===== config.mk =====
export PLATFORM = asap7
export DESIGN_NAME = tetris_input_sched
export DESIGN_NICKNAME = d
export VERILOG_FILES = /design/src/rtl/tetris_input_pkg.sv /design/src/rtl/btn_edge_repeat.sv /design/src/rtl/tetris_input_sched.sv
export SDC_FILE = /design/constraint.sdc
export NUM_CORES = 1
export LEC_CHECK = 0
export ABC_AREA = 1
export BUFFER_PORTS_ARGS = -buffer_cell BUFx3_ASAP7_75t_R
export CORE_UTILIZATION = 50
export CORNER = WC
export DETAILED_ROUTE_END_ITERATION = 7
export GPL_ROUTABILITY_DRIVEN = 1
export PLACE_DENSITY = 0.78
export REMOVE_ABC_BUFFERS = 1
export SLEW_MARGIN = 20
export SYNTH_ARGS = -nofsm -noshare
export SYNTH_HDL_FRONTEND = slang
export SYNTH_SLANG_ARGS = --single-unit

===== constraint.sdc =====
# times in ps, capacitances in fF
create_clock -name i_clk -period 560 [get_ports i_clk]
set_input_delay 56 -clock i_clk [delete_from_list [all_inputs] [get_ports i_clk]]
set_output_delay 56 -clock i_clk [all_outputs]
set_load 5 [all_outputs]

===== src/rtl/tetris_input_pkg.sv =====
// Shared command codes, FSM encoding and pending-bit indices for tetris_input_sched.
package tetris_input_pkg;

  localparam logic [2:0] CMD_NONE      = 3'd0;
  localparam logic [2:0] CMD_LEFT      = 3'd1;
  localparam logic [2:0] CMD_RIGHT     = 3'd2;
  localparam logic [2:0] CMD_ROTATE    = 3'd3;
  localparam logic [2:0] CMD_SOFT_DOWN = 3'd4;
  localparam logic [2:0] CMD_HARD_DROP = 3'd5;
  localparam logic [2:0] CMD_GRAVITY   = 3'd6;

  localparam logic ST_IDLE  = 1'b0;
  localparam logic ST_ISSUE = 1'b1;

  localparam int unsigned P_LEFT  = 0;
  localparam int unsigned P_RIGHT = 1;
  localparam int unsigned P_ROT   = 2;
  localparam int unsigned P_DOWN  = 3;
  localparam int unsigned P_DROP  = 4;
  localparam int unsigned P_GRAV  = 5;

  // Fixed priority: HARD_DROP > GRAVITY > ROTATE > LEFT > RIGHT > SOFT_DOWN.
  function automatic logic [2:0] f_pick(input logic [5:0] pend);
    logic [2:0] code;
    code = CMD_NONE;
    if (pend[P_DROP])       code = CMD_HARD_DROP;
    else if (pend[P_GRAV])  code = CMD_GRAVITY;
    else if (pend[P_ROT])   code = CMD_ROTATE;
    else if (pend[P_LEFT])  code = CMD_LEFT;
    else if (pend[P_RIGHT]) code = CMD_RIGHT;
    else if (pend[P_DOWN])  code = CMD_SOFT_DOWN;
    return code;
  endfunction

  // A hard drop makes any queued gravity step or soft drop meaningless.
  function automatic logic [5:0] f_clr_mask(input logic [2:0] code);
    logic [5:0] mask;
    mask = 6'b0;
    case (code)
      CMD_LEFT:      mask[P_LEFT]  = 1'b1;
      CMD_RIGHT:     mask[P_RIGHT] = 1'b1;
      CMD_ROTATE:    mask[P_ROT]   = 1'b1;
      CMD_SOFT_DOWN: mask[P_DOWN]  = 1'b1;
      CMD_HARD_DROP: begin
        mask[P_DROP] = 1'b1;
        mask[P_GRAV] = 1'b1;
        mask[P_DOWN] = 1'b1;
      end
      CMD_GRAVITY:   mask[P_GRAV]  = 1'b1;
      default:       mask = 6'b0;
    endcase
    return mask;
  endfunction

endpackage


===== src/rtl/btn_edge_repeat.sv =====
// Rising-edge detector with optional DAS/ARR auto-repeat; emits a 1-cycle set pulse.
// Repeat counter exists only when TETRIS_AUTO_REPEAT_EN is defined and REPEAT_EN=1.
module btn_edge_repeat #(
  parameter int unsigned     CNT_W      = 25,
  parameter logic [CNT_W-1:0] DAS_DELAY  = 25'd2000000,
  parameter logic [CNT_W-1:0] ARR_PERIOD = 25'd500000,
  parameter bit              REPEAT_EN  = 1'b0
) (
  input  logic i_clk,
  input  logic i_reset,
  input  logic i_btn,
  input  logic i_game_over,
  output logic o_set
);

  logic r_prev;
  logic w_rep;

  always_ff @(posedge i_clk) begin
    if (i_reset) r_prev <= 1'b0;
    else         r_prev <= i_btn;
  end

`ifdef TETRIS_AUTO_REPEAT_EN
  if (REPEAT_EN) begin : g_rep
    localparam logic [CNT_W-1:0] ONE    = 1;
    localparam logic [CNT_W-1:0] RELOAD = DAS_DELAY - ARR_PERIOD;
    logic [CNT_W-1:0] r_cnt;
    logic [CNT_W-1:0] w_cnt_inc;

    // Saturating increment; the reload normally keeps it well below the top.
    assign w_cnt_inc = (r_cnt == {CNT_W{1'b1}}) ? r_cnt : r_cnt + ONE;
    assign w_rep     = i_btn && !i_game_over && (w_cnt_inc == DAS_DELAY);

    always_ff @(posedge i_clk) begin
      if (i_reset || !i_btn || i_game_over) r_cnt <= '0;
      else if (w_rep)                       r_cnt <= RELOAD;
      else                                  r_cnt <= w_cnt_inc;
    end
  end else begin : g_norep
    assign w_rep = 1'b0;
  end
`else
  assign w_rep = 1'b0;
`endif

  assign o_set = ((i_btn && !r_prev) || w_rep) && !i_game_over;

endmodule


===== src/rtl/tetris_input_sched.sv =====
// Latches button/gravity requests and issues one command at a time over valid/ready.
// Optional auto-repeat for LEFT/RIGHT/DOWN via TETRIS_AUTO_REPEAT_EN.
module tetris_input_sched
  import tetris_input_pkg::*;
#(
  parameter int unsigned      CNT_W      = 25,
  parameter logic [CNT_W-1:0] DAS_DELAY  = 25'd2000000,
  parameter logic [CNT_W-1:0] ARR_PERIOD = 25'd500000
) (
  input  logic       i_clk,
  input  logic       i_reset,
  input  logic       i_btn_left,
  input  logic       i_btn_right,
  input  logic       i_btn_rotate,
  input  logic       i_btn_down,
  input  logic       i_btn_drop,
  input  logic       i_grav_tick,
  input  logic       i_game_over,
  input  logic       i_cmd_ready,
  output logic       o_cmd_valid,
  output logic [2:0] o_cmd_code,
  output logic [5:0] o_pending
);

  logic       r_state;
  logic       r_cmd_valid;
  logic [2:0] r_cmd_code;
  logic [5:0] r_pending;

  logic [5:0] w_set;
  logic [5:0] w_clr;
  logic [5:0] w_pending_d;
  logic [2:0] w_winner;
  logic       w_grant;

  btn_edge_repeat #(
    .CNT_W(CNT_W), .DAS_DELAY(DAS_DELAY), .ARR_PERIOD(ARR_PERIOD), .REPEAT_EN(1'b1)
  ) u_left (
    .i_clk(i_clk), .i_reset(i_reset), .i_btn(i_btn_left), .i_game_over(i_game_over),
    .o_set(w_set[P_LEFT])
  );

  btn_edge_repeat #(
    .CNT_W(CNT_W), .DAS_DELAY(DAS_DELAY), .ARR_PERIOD(ARR_PERIOD), .REPEAT_EN(1'b1)
  ) u_right (
    .i_clk(i_clk), .i_reset(i_reset), .i_btn(i_btn_right), .i_game_over(i_game_over),
    .o_set(w_set[P_RIGHT])
  );

  btn_edge_repeat #(
    .CNT_W(CNT_W), .DAS_DELAY(DAS_DELAY), .ARR_PERIOD(ARR_PERIOD), .REPEAT_EN(1'b0)
  ) u_rotate (
    .i_clk(i_clk), .i_reset(i_reset), .i_btn(i_btn_rotate), .i_game_over(i_game_over),
    .o_set(w_set[P_ROT])
  );

  btn_edge_repeat #(
    .CNT_W(CNT_W), .DAS_DELAY(DAS_DELAY), .ARR_PERIOD(ARR_PERIOD), .REPEAT_EN(1'b1)
  ) u_down (
    .i_clk(i_clk), .i_reset(i_reset), .i_btn(i_btn_down), .i_game_over(i_game_over),
    .o_set(w_set[P_DOWN])
  );

  btn_edge_repeat #(
    .CNT_W(CNT_W), .DAS_DELAY(DAS_DELAY), .ARR_PERIOD(ARR_PERIOD), .REPEAT_EN(1'b0)
  ) u_drop (
    .i_clk(i_clk), .i_reset(i_reset), .i_btn(i_btn_drop), .i_game_over(i_game_over),
    .o_set(w_set[P_DROP])
  );

  assign w_set[P_GRAV] = i_grav_tick && !i_game_over;

  // New sets are OR-ed in after the clear so a same-cycle set survives a grant.
  always_comb begin
    w_winner    = f_pick(r_pending);
    w_grant     = (r_state == ST_ISSUE) && i_cmd_ready;
    w_clr       = w_grant ? f_clr_mask(r_cmd_code) : 6'b0;
    w_pending_d = (r_pending & ~w_clr) | w_set;
  end

  always_ff @(posedge i_clk) begin
    if (i_reset || i_game_over) begin
      r_state     <= ST_IDLE;
      r_cmd_valid <= 1'b0;
      r_cmd_code  <= CMD_NONE;
      r_pending   <= 6'b0;
    end else begin
      r_pending <= w_pending_d;
      case (r_state)
        ST_IDLE: begin
          if (|r_pending) begin
            r_state     <= ST_ISSUE;
            r_cmd_valid <= 1'b1;
            r_cmd_code  <= w_winner;
          end
        end
        ST_ISSUE: begin
          if (i_cmd_ready) begin
            r_state     <= ST_IDLE;
            r_cmd_valid <= 1'b0;
            r_cmd_code  <= CMD_NONE;
          end
        end
        default: r_state <= ST_IDLE;
      endcase
    end
  end

  assign o_cmd_valid = r_cmd_valid;
  assign o_cmd_code  = r_cmd_code;
  assign o_pending   = r_pending;

endmodule


Yosys cells after proc, flatten, opt, wreduce, memory -nomap -nowiden:

Index checks and enable logic that the tools add are counted.
Widths: inputs -> output; s select.

* flip-flop bits (word level): 16
* bits in latches: 0
* memory bits (writable): 0
* memory bits (read-only): 0
* output and inout bits: 10
* logic and storage cells: 66
* memories kept: 0

* add/sub/neg operators: 0
* multiply operators: 0
* divide/modulo/power cells: 0
* $lt $le $gt $ge: 0
* equal/unequal tests: 8
* shifts and indexed selects: 0
* multiplexer cells: 22
* bitwise gates (word level): 4
* reductions and logical operators: 23

Operators by type and width (number)
* $mux 3: 8
* $logic_and 1x1->1: 12
* $mux 1: 10
* $eq 3x3->1 const B: 3
* $and 6x6->6: 1
* $eq 3x2->1 const B: 2
* $logic_not 1->1: 6
* $mux 6: 1
* $not 6->6: 1
* $or 6x6->6: 1
* $pmux 3 s2: 1
* $reduce_or 6->1: 1
* $ne 2x2->1 const B: 2
* $pmux 1 s2: 2
* $reduce_or 2->1: 2
* $eq 3x1->1 const B: 1
* $reduce_and 2->1: 1
* $logic_or 1x1->1: 1
* $not 1->1: 1

Longest topological paths before layout:

Gate-level depths: netlist of the first run.

* word-level depth: 8
* gate-level depth with buffers: 6

Hierarchy:

Synthesis of the first run repeated with hierarchy kept, for this count alone.

* cell total of the unflattened synthesis: 100
* area, all modules: 13.020 um^2

Modules (own cells, without submodules)
* tetris_input_sched: instances 1, cells an instance 75, area an instance 9.083 um^2, seq. area each 3.208 um^2
* btn_edge_repeat: instances 5, cells an instance 5, area an instance 0.787 um^2, seq. area each 0.292 um^2

Worst setup path after synthesis of the first run:

OpenSTA, ideal clock, no wires.

* path kind: register to register
* from: reg r_cmd_code[1], in the netlist o_cmd_code[1]
* to: reg r_pending[5], in the netlist o_pending[5]
* data arrival time: 254.9 ps
* data required time: 530.0 ps
* setup slack: 275.1 ps
* cell stages (with the launch flop): 6
* buffers on the path: 0
* clock period less this slack: 284.9 ps
* path through: DFFHQNx1 > INVx3 > NOR2x1 > OR2x2 > AO21x1 > AOI21x1

* longest elaborated chain between the ends: 7

RTL lines
* from (decl): RTL line tetris_input_sched.sv:27 `logic [2:0] r_cmd_code;`
* from (signal assigned): RTL line tetris_input_sched.sv:94 `r_cmd_code <= w_winner;`
* $eq 3x3->1: RTL line tetris_input_pkg.sv:39 `case (code)`
* $reduce_or 2->1 (no source line) *
* $mux 1 *: RTL line tetris_input_pkg.sv:39
* $mux 6 *: RTL line tetris_input_sched.sv:77 `w_clr = w_grant ? f_clr_mask(r_cmd_code) : 6'b0;`
* $not 6->6 *: RTL line tetris_input_sched.sv:78 `w_pending_d = (r_pending & ~w_clr) | w_set;`
* $and 6x6->6 *: RTL line tetris_input_sched.sv:78
* $or 6x6->6 *: RTL line tetris_input_sched.sv:78
* to (signal assigned): RTL line tetris_input_sched.sv:88 `r_pending <= w_pending_d;`
* to (decl): RTL line tetris_input_sched.sv:28 `logic [5:0] r_pending;`

Mark *: on every way between the ends. The rest lies on a longest branch, timed or not.
A chain may end at the register's enable or synchronous reset.

Worst setup path after layout of the first run:

* from: reg r_pending[4], in the netlist o_pending[4]
* to: out o_pending[4]

RTL lines
* to (decl): RTL line tetris_input_sched.sv:22 `output logic [5:0] o_pending`

No word-level cell between the ends.

==> results.json, run 1 <==
{
  "status": "finished, final reports clean",
  "cts_tree": "built",
  "seq_area_frac_synth_pct": 40.7,
  "worstPathCellList": "INVx1 > BUFx3",
  "postCtsSetupBuffers": 0,
  "detail_route.vias_per_cell": 4.96,
  "start_util_pct": 52.6,
  "cts_max_path_buffers": 2,
  "postSynthAreaPerCell_sq_um": 0.130,
  "port_buffers": 19,
  "ys_ff_latch": 16,
  "post-route-drc-count": 0,
  "critPathKind": "reg2out",
  "yosysUniqueCellTypes": 19,
  "track_usage_pct": 5.26,
  "antenna_cells": 0,
  "clk_latency_ps": 64,
  "worstPathArrival_ps": 256,
  "max_freq_mhz": 3210,
  "slew_violations": 0,
  "power_mw": 0.0569,
  "cts_made_buffers": 3,
  "drive_above_1_share_pct": 31.5,
  "worst_pin_slew_ps": 130,
  "worstSetupStartpointType": "flop",
  "final_util_pct": 64.2,
  "clkSlewWorstSetupHoldPaths_ps": 45,
  "drt-total-wl_um": 167,
  "grt_first_pass_wirelength_um": 290,
  "boundaryPins": 20,
  "die_area_sq_um": 46.1,
  "synthesis.area_sq_um": 11.5,
  "dp_hpwl_um": 142,
  "slew_headroom_pct": 59.3,
  "finalSetupViolations": 0,
  "drt_iter0_drc": 17,
  "grt_max_degree": 12,
  "cts_htree_levels": 1,
  "synth_commonest_cells": "16 x DFFHQNx1, 13 x INVx1, 10 x AO21x1, 10 x AOI21x1",
  "crit_buf_inv": 2,
  "cts-resized-gates": 0,
  "ir_drop_v": 0.00161,
  "yosys.area.top_type_share_pct": 40.7,
  "synthToLayoutAreaGrowth_pct": 22.1,
  "critPathSlowestCell": "DFFHQNx1",
  "rsz0062_at_grt": "no",
  "die_y_um": 6.79,
  "synth_area_leader_cell": "DFFHQNx1",
  "power_density_nw_per_um2": 4060,
  "fin_crit_sh_pct": 55.7,
  "num-nets-final": 119,
  "core_area_sq_um": 21.8,
  "num-fill-cells": 121,
  "critPathTopFamily": "flip-flops",
  "p_leak_nw": 166,
  "area.sequential_sq_um": 4.67,
  "wl_per_cell_um": 1.18,
  "fin_crit_ps": 312,
  "synth_most_common_cell": "DFFHQNx1",
  "synthTopCellsByArea": "DFFHQNx1 41%, AOI21x1 10%, NAND3x1 8.4%",
  "root_buffer": "BUFx2",
  "ant_nets": 0,
  "cts.sinks": 16,
  "grt_pass1_vias": 707,
  "overflow": 0,
  "drtPass1Iterations": 3,
  "multi_input_area_sq_um": 5.50,
  "vias": 704,
  "synthFlopType": "DFFHQNx1",
  "tns_ps": 0,
  "slowest_delay_ps": 116,
  "synthCells": 88,
  "path_max_fanout": 5,
  "synthArstFlopShare_pct": 0,
  "hold_class": "in2reg",
  "die_x_um": 6.79,
  "cap_violations": 0,
  "finalClockSkew_ps": 5.74,
  "finalHoldViolations": 0,
  "routabilityCongestion": 0.491,
  "worstPathRequired_ps": 504,
  "cts_hold_buffers": 0,
  "placementRows": 17,
  "critPathCaptureType": "output pin",
  "ys_warn_count": 1
}
## routing by layer
layer | vias to the layer above | track usage [%] | wire length [um]
M7 | - | 0 | 0
M6 | 0 | 0 | 0
M5 | 0 | 2.76 | 9
M4 | 13 | 3.56 | 19
M3 | 27 | 9.02 | 75
M2 | 353 | 10.8 | 63
M1 | 311 | - | -
## logic make-up after synthesis
family / count (synthesis) / share of synthesized area (%)
DFF: 16 / 40.7
and+or+nand+nor: 30 / 28.2
buffers and inverters: 20 / 11.4
AOI/OAI and AO/OA: 22 / 19.7
## state kept, by name, summed over array words and instances, names as in the netlist
register         count
u_rotate.r_prev      1
u_drop.r_prev        1
o_cmd_valid          1
o_pending            6
u_down.r_prev        1
u_right.r_prev       1
r_state              1
o_cmd_code           3
u_left.r_prev        1
## final timing paths
path | from | to | slack (ps) | cells after the start
worst max-delay path | o_pending[4] | o_pending[4] | 248 | 2
worst max register to register | r_state | o_pending[4] | 250 | 5
worst min-delay path | i_btn_left | u_left.r_prev | 9 | 3
worst min register to register | o_cmd_valid | o_cmd_valid | 78 | 1
## placed cells by master (no fill, tap or decap)
cell type	netlist	layout
OA21x2	1	1
OAI21x1	1	1
AOI21x1	10	10
NAND3x1	6	6
NOR2x2	2	2
DFFHQNx1	16	16
OR2x2	2	2
NAND2x2	1	1
AO21x1	10	10
NAND2x1	9	9
BUFx4f	1	1
AND2x2	1	1
INVx2	2	2
BUFx3	0	19
INVx3	1	1
BUFx2	1	3
NOR2x1	9	9
INVx5	1	1
INVx1	13	13
## layout make-up
type                    count  area share [%]
clock buffers               4            2.39
inverters                  17            6.14
multi-input cells          52            39.2
flip-flops and latches     16            33.3
well taps                  34            7.08
repair buffers             19            11.9
## report_power, final
part	total, mW	leakage (nW)	switching, mW	internal [mW]
Combinational	0.0120	118	0.00670	0.00517
Sequential	0.0297	43.8	0.00172	0.0280
Clock	0.0152	4.71	0.00834	0.00682
## stage by stage
step,cell area (sq um),setup WS [ps],std cells,hold WS [ps]
2_1_floorplan,11.0,269,85,50.8
3_3_place_gp,13.7,261,138,78.1
3_5_place_dp,13.7,258,138,79.1
4_1_cts,14.0,247,142,8.51
5_1_grt,14.0,236,142,3.96
6_report,14.0,248,142,9.12
## tightest hold or removal path: cells and delay by family
family | cells | cell delay, ps
buffers and inverters | 2 | 33
and+or+nand+nor | 1 | 12
Note: power is estimated with default switching activity, not from simulation.
==> run 2: changes to the inputs <==
--- a/config.mk
+++ b/config.mk
@@ -7,11 +7,11 @@
 export LEC_CHECK = 0
 export ABC_AREA = 1
 export BUFFER_PORTS_ARGS = -buffer_cell BUFx3_ASAP7_75t_R
-export CORE_UTILIZATION = 50
+export CORE_UTILIZATION = 48
 export CORNER = WC
 export DETAILED_ROUTE_END_ITERATION = 7
 export GPL_ROUTABILITY_DRIVEN = 1
-export PLACE_DENSITY = 0.78
+export PLACE_DENSITY = 0.79
 export REMOVE_ABC_BUFFERS = 1
 export SLEW_MARGIN = 20
 export SYNTH_ARGS = -nofsm -noshare
==> constraint.sdc (replaced) <==
# times in ps, capacitances in fF
create_clock -name i_clk -period 260 [get_ports i_clk]
set_input_delay 26 -clock i_clk [delete_from_list [all_inputs] [get_ports i_clk]]
set_output_delay 26 -clock i_clk [all_outputs]
set_load 5 [all_outputs]
==> run 2 against run 1 <==
The flow now finishes with violations (setup timing). Setup slack got worse by 260 ps. Non-clock buffer count rose by 50. Cell area rose by 38%. Largest cell class is now non-clock buffers. Clock power rose by 74%. Sequential power rose by 110%. First-iteration DRC count fell by 82%. Die area rose by 2.9%. Critical endpoint is now o_cmd_code[1].
==> results.json, run 2 (synthesized netlist as in run 1, its figures left out) <==
{
  "status": "complete, but fails checks",
  "failed_checks": "setup timing",
  "m3_length_um": 141,
  "ant_nets": 0,
  "clkSlewWorstSetupHoldPaths_ps": 41,
  "largest_reg_flops": 6,
  "hold_class": "in2reg",
  "die_area_sq_um": 47.5,
  "routabilityCongestion": 0.488,
  "cts_max_path_buffers": 2,
  "track_usage_pct": 6.56,
  "worst_pin_slew_ps": 77.5,
  "vias": 958,
  "finalSetupViolations": 12,
  "wl_m4_um": 20,
  "grt_pass1_vias": 951,
  "num-fill-cells": 84,
  "pwr-share-comb_pct": 33.9,
  "power_density_nw_per_um2": 6950,
  "die_x_um": 6.89,
  "clk_latency_ps": 64,
  "hold_ws_ps": 4.61,
  "boundaryPins": 20,
  "dp_hpwl_um": 165,
  "critPathCaptureType": "output pin",
  "cts_htree_levels": 1,
  "die_y_um": 6.89,
  "layout_common_cells": "29 x BUFx2, 28 x BUFx3, 16 x DFFHQNx1",
  "grt_first_pass_wirelength_um": 399,
  "power_frac_seq_pct": 46.4,
  "tns_ps": -39.4,
  "path_max_fanout": 2,
  "critPathKind": "reg2out",
  "worstSetupStartpointType": "flop",
  "synthToLayoutAreaGrowth_pct": 68.4,
  "cts_tree": "built",
  "placementRows": 17,
  "finalClockSkew_ps": 4.88,
  "multi_input_area_sq_um": 5.76,
  "start_util_pct": 51.4,
  "post-route-drc-count": 0,
  "layoutNonFillerInstCount": 191,
  "wl_per_cell_um": 1.39,
  "fin_ws_ps": -8.91,
  "power_mw": 0.134,
  "p_switching_mw": 0.0402,
  "ir_drop_v": 0.00378,
  "slew_violations": 0,
  "cts.sinks": 16,
  "slew_headroom_pct": 75.8,
  "p_leak_nw": 300,
  "drtPass1Iterations": 2,
  "dpl_cell_area_sq_um": 15.1,
  "fin_crit_ps": 269,
  "switching_share_pct": 29.9,
  "worstPathRequired_ps": 234,
  "worstPathCellList": "INVx3 > BUFx6f > BUFx12f",
  "rsz0062_at_grt": "yes",
  "port_buffers": 19,
  "finalHoldViolations": 0,
  "fin_crit_sh_pct": 103,
  "drt-m2-wl_um": 95,
  "max_freq_mhz": 3720,
  "internal_power_mw": 0.0938,
  "num-nets-final": 169,
  "final_common_cell": "BUFx2",
  "pwr-share-clk_pct": 19.6,
  "drive_above_1_share_pct": 58.0,
  "grt_max_degree": 9,
  "final_area_sq_um": 19.3,
  "drt-total-wl_um": 265,
  "antenna_cells": 0,
  "slowest_delay_ps": 101,
  "drt_iter0_drc": 3,
  "critPathSlowestCell": "DFFHQNx1",
  "detail_route.vias_per_cell": 5.02,
  "cap_violations": 0,
  "worstPathArrival_ps": 243,
  "root_buffer": "BUFx2",
  "pre_cts_slack_ps": -2.48,
  "overflow": 0,
  "dpl.cell_count": 156,
  "final_util_pct": 86.6,
  "cts_made_buffers": 3,
  "area.sequential_sq_um": 4.67,
  "ff2ff_setup_slack_ps": -6,
  "core_area_sq_um": 22.3
}
run 2: critical path: cells and delay by family (launching register included):
family,cells,cell delay (ps)
DFF,1,101
buffers and inverters,3,77
run 2: final timing paths:
| kind | cells after the start | endpoint | start |
|---|---|---|---|
| min | 3 | u_down.r_prev | i_reset |
| min reg2reg | 1 | o_cmd_valid | o_cmd_valid |
| max reg2reg | 6 | o_cmd_code[1] | o_pending[1] |
| max | 3 | o_cmd_code[1] | o_cmd_code[1] |
run 2: repair_timing:
| action | CTS | global route |
|---|---|---|
| hold buffers | 9 | 1 |
| endpoints found under the hold margin | 11 | 1 |
| pin swaps | 5 | 10 |
| resized for setup | 41 | 10 |
| setup endpoints to repair | 11 | 19 |
| setup buffers | 14 | 8 |
run 2: cell type report:
class,instances,area share [%]
multi-input combinational,52,29.8
sequential,16,24.2
timing repair buffer,69,34.7
inverter,17,5.06
clock buffer,3,1.13
tap,34,5.13
run 2: power groups by stage:
stage / Sequential (mW) / Clock, mW / Combinational [mW]
final: 0.0624 / 0.0264 / 0.0455
after global routing: 0.0625 / 0.0287 / 0.0471
after CTS: 0.0624 / 0.0263 / 0.0413
after detailed placement: 0.0649 / 0 / 0.0321
after global placement: 0.0649 / 0 / 0.0316
after floorplan: 0.0659 / 0 / 0.0184
run 2: layer usage:
layer / global-route usage [%] / share of wire (%) / vias up
M5: 2.19 / 2.6 / 0
M1: - / - / 408
M2: 11.9 / 36 / 485
M7: 0 / 0 / -
M3: 14.9 / 53 / 51
M4: 2.57 / 7.5 / 14
M6: 0 / 0 / 0
==> run 3: changes to the inputs <==
--- a/config.mk
+++ b/config.mk
@@ -7,11 +7,13 @@
 export LEC_CHECK = 0
 export ABC_AREA = 1
 export BUFFER_PORTS_ARGS = -buffer_cell BUFx3_ASAP7_75t_R
-export CORE_UTILIZATION = 48
+export CELL_PAD_IN_SITES_DETAIL_PLACEMENT = 0
+export CELL_PAD_IN_SITES_GLOBAL_PLACEMENT = 1
+export CORE_UTILIZATION = 37
 export CORNER = WC
 export DETAILED_ROUTE_END_ITERATION = 7
 export GPL_ROUTABILITY_DRIVEN = 1
-export PLACE_DENSITY = 0.79
+export PLACE_DENSITY = 0.78
 export REMOVE_ABC_BUFFERS = 1
 export SLEW_MARGIN = 20
 export SYNTH_ARGS = -nofsm -noshare
==> run 3 against run 2 <==
The flow still finishes with violations (setup timing). Combinational power shrank 8.6%. Sequential share of layout area grew 0.75 points. Clock power grew 23%. Largest cell class unchanged.
==> results.json, run 3 (synthesized netlist as in run 1, its figures left out) <==
{
  "status": "complete, but fails checks",
  "failed_checks": "setup timing",
  "detail_route.vias_per_cell": 4.59,
  "switching_share_pct": 29.0,
  "pwr-share-comb_pct": 30.5,
  "fin_crit_sh_pct": 103,
  "internal_power_mw": 0.0967,
  "vias": 881,
  "grt_first_pass_wirelength_um": 369,
  "overflow": 0,
  "drtPass1Iterations": 2,
  "tns_ps": -23.4,
  "routabilityCongestion": 0.477,
  "largest_reg_flops": 6,
  "track_usage_pct": 5.09,
  "drive_above_1_share_pct": 55.3,
  "dp_hpwl_um": 170,
  "drt-total-wl_um": 221,
  "critPathCaptureType": "flop",
  "core_area_sq_um": 29.7,
  "die_area_sq_um": 57.3,
  "slew_violations": 0,
  "worst_pin_slew_ps": 73.6,
  "start_util_pct": 38.6,
  "power_density_nw_per_um2": 7290,
  "p_leak_nw": 280,
  "grt_max_degree": 10,
  "drt-m2-wl_um": 81,
  "worstSetupStartpointType": "flop",
  "slew_headroom_pct": 77.0,
  "worstPathCellList": "BUFx3 > NOR2x1 > OR2x2 > AO21x1 > AOI21x1",
  "power_frac_seq_pct": 45.6,
  "path_max_fanout": 2,
  "slowest_delay_ps": 98,
  "num-nets-final": 163,
  "hold_class": "in2reg",
  "finalHoldViolations": 0,
  "p_switching_mw": 0.0395,
  "antenna_cells": 0,
  "ir_drop_v": 0.00412,
  "finalClockSkew_ps": 5.30,
  "critPathSlowestCell": "DFFHQNx1",
  "rsz0062_at_grt": "yes",
  "power_mw": 0.136,
  "root_buffer": "BUFx2",
  "finalSetupViolations": 7,
  "die_x_um": 7.57,
  "final_common_cell": "BUFx2",
  "die_y_um": 7.57,
  "synthToLayoutAreaGrowth_pct": 63.3,
  "boundaryPins": 20,
  "cts_tree": "built",
  "drt_iter0_drc": 9,
  "worstPathArrival_ps": 311,
  "final_util_pct": 63.0,
  "port_buffers": 19,
  "cts_made_buffers": 3,
  "cap_violations": 0,
  "worstPathRequired_ps": 304,
  "grt_pass1_vias": 901,
  "fin_ws_ps": -6.76,
  "dpl_cell_area_sq_um": 15.1,
  "post-route-drc-count": 0,
  "final_area_sq_um": 18.7,
  "placementRows": 20,
  "cts_htree_levels": 1,
  "max_freq_mhz": 3750,
  "hold_ws_ps": 4.36,
  "wl_m4_um": 14,
  "clkSlewWorstSetupHoldPaths_ps": 44,
  "pwr-share-clk_pct": 23.9,
  "ant_nets": 0,
  "fin_crit_ps": 267,
  "wl_per_cell_um": 1.15,
  "critPathKind": "reg2reg",
  "cts_max_path_buffers": 2,
  "layout_common_cells": "29 x BUFx2, 26 x BUFx3, 16 x DFFHQNx1",
  "cts.sinks": 16,
  "clk_latency_ps": 65,
  "m3_length_um": 116
}
## run 3: cell types whose count changed in the layout (fill, tap and decap cells not counted)
cell / before / now
NAND3x2: 2 / 1
BUFx4f: 2 / 1
NAND3x1: 4 / 5
BUFx3: 28 / 26
INVx1: 7 / 8
BUFx6f: 11 / 9
INVx2: 6 / 7
INVx3: 3 / 1
## run 3: worst paths after layout
| check | start | endpoint | slack, ps | cells past startpoint |
|---|---|---|---|---|
| hold reg to reg | o_cmd_valid | o_cmd_valid | 79 | 1 |
| hold / removal | i_game_over | o_pending[1] | 4 | 3 |
| setup / recovery | o_cmd_code[1] | o_pending[5] | -7 | 5 |
| setup reg to reg | o_cmd_code[1] | o_pending[5] | -7 | 5 |
## run 3: through the flow
step                      std cells  worst slack, ps
after global routing            192            -16.5
after global placement          159             1.38
after detailed placement        159            -3.01
after floorplan                  85            -31.3
final                           192            -6.76
after CTS                       187            -6.66
## run 3: what timing repair did
| action | 4_1_cts | 5_1_grt |
|---|---|---|
| gates resized for setup | 32 | 5 |
| setup endpoints to repair | 12 | 18 |
| setup buffers | 16 | 3 |
| pin swaps | 1 | 4 |
| hold buffers | 8 | 2 |
| hold endpoints to repair | 11 | 6 |
## run 3: power by group through the flow
stage          registers [mW]  clock network (mW)  logic (mW)
4_1_cts                0.0623              0.0331      0.0402
3_3_place_gp           0.0649                   0      0.0311
6_report               0.0623              0.0326      0.0416
5_1_grt                0.0624              0.0351      0.0434
2_1_floorplan          0.0659                   0      0.0184
3_5_place_dp           0.0649                   0      0.0314
## run 3: per-layer routing
layer  vias to the layer above  global-route usage (%)  share of wire [%]
M1                         398                       -                  -
M2                         438                    9.95                 37
M3                          33                    10.7                 52
M4                          12                    2.14                6.3
M5                           0                    1.97                3.2
M6                           0                       0                  0
M7                           -                       0                  0
## run 3: cell type report
type / instances / area, sq um
multi-input combinational: 52 / 5.63
inverter: 17 / 0.933
timing repair buffer: 63 / 6.01
tap: 40 / 1.17
sequential: 16 / 4.67
fill: 156 / 11.0
clock buffer: 4 / 0.335
## run 3: critical path, delay by kind of cell (launching register included)
family,cells,cell delay (ps)
AOI/OAI and AO/OA,2,52
buffers and inverters,1,37
DFF,1,98
and+or+nand+nor,2,58
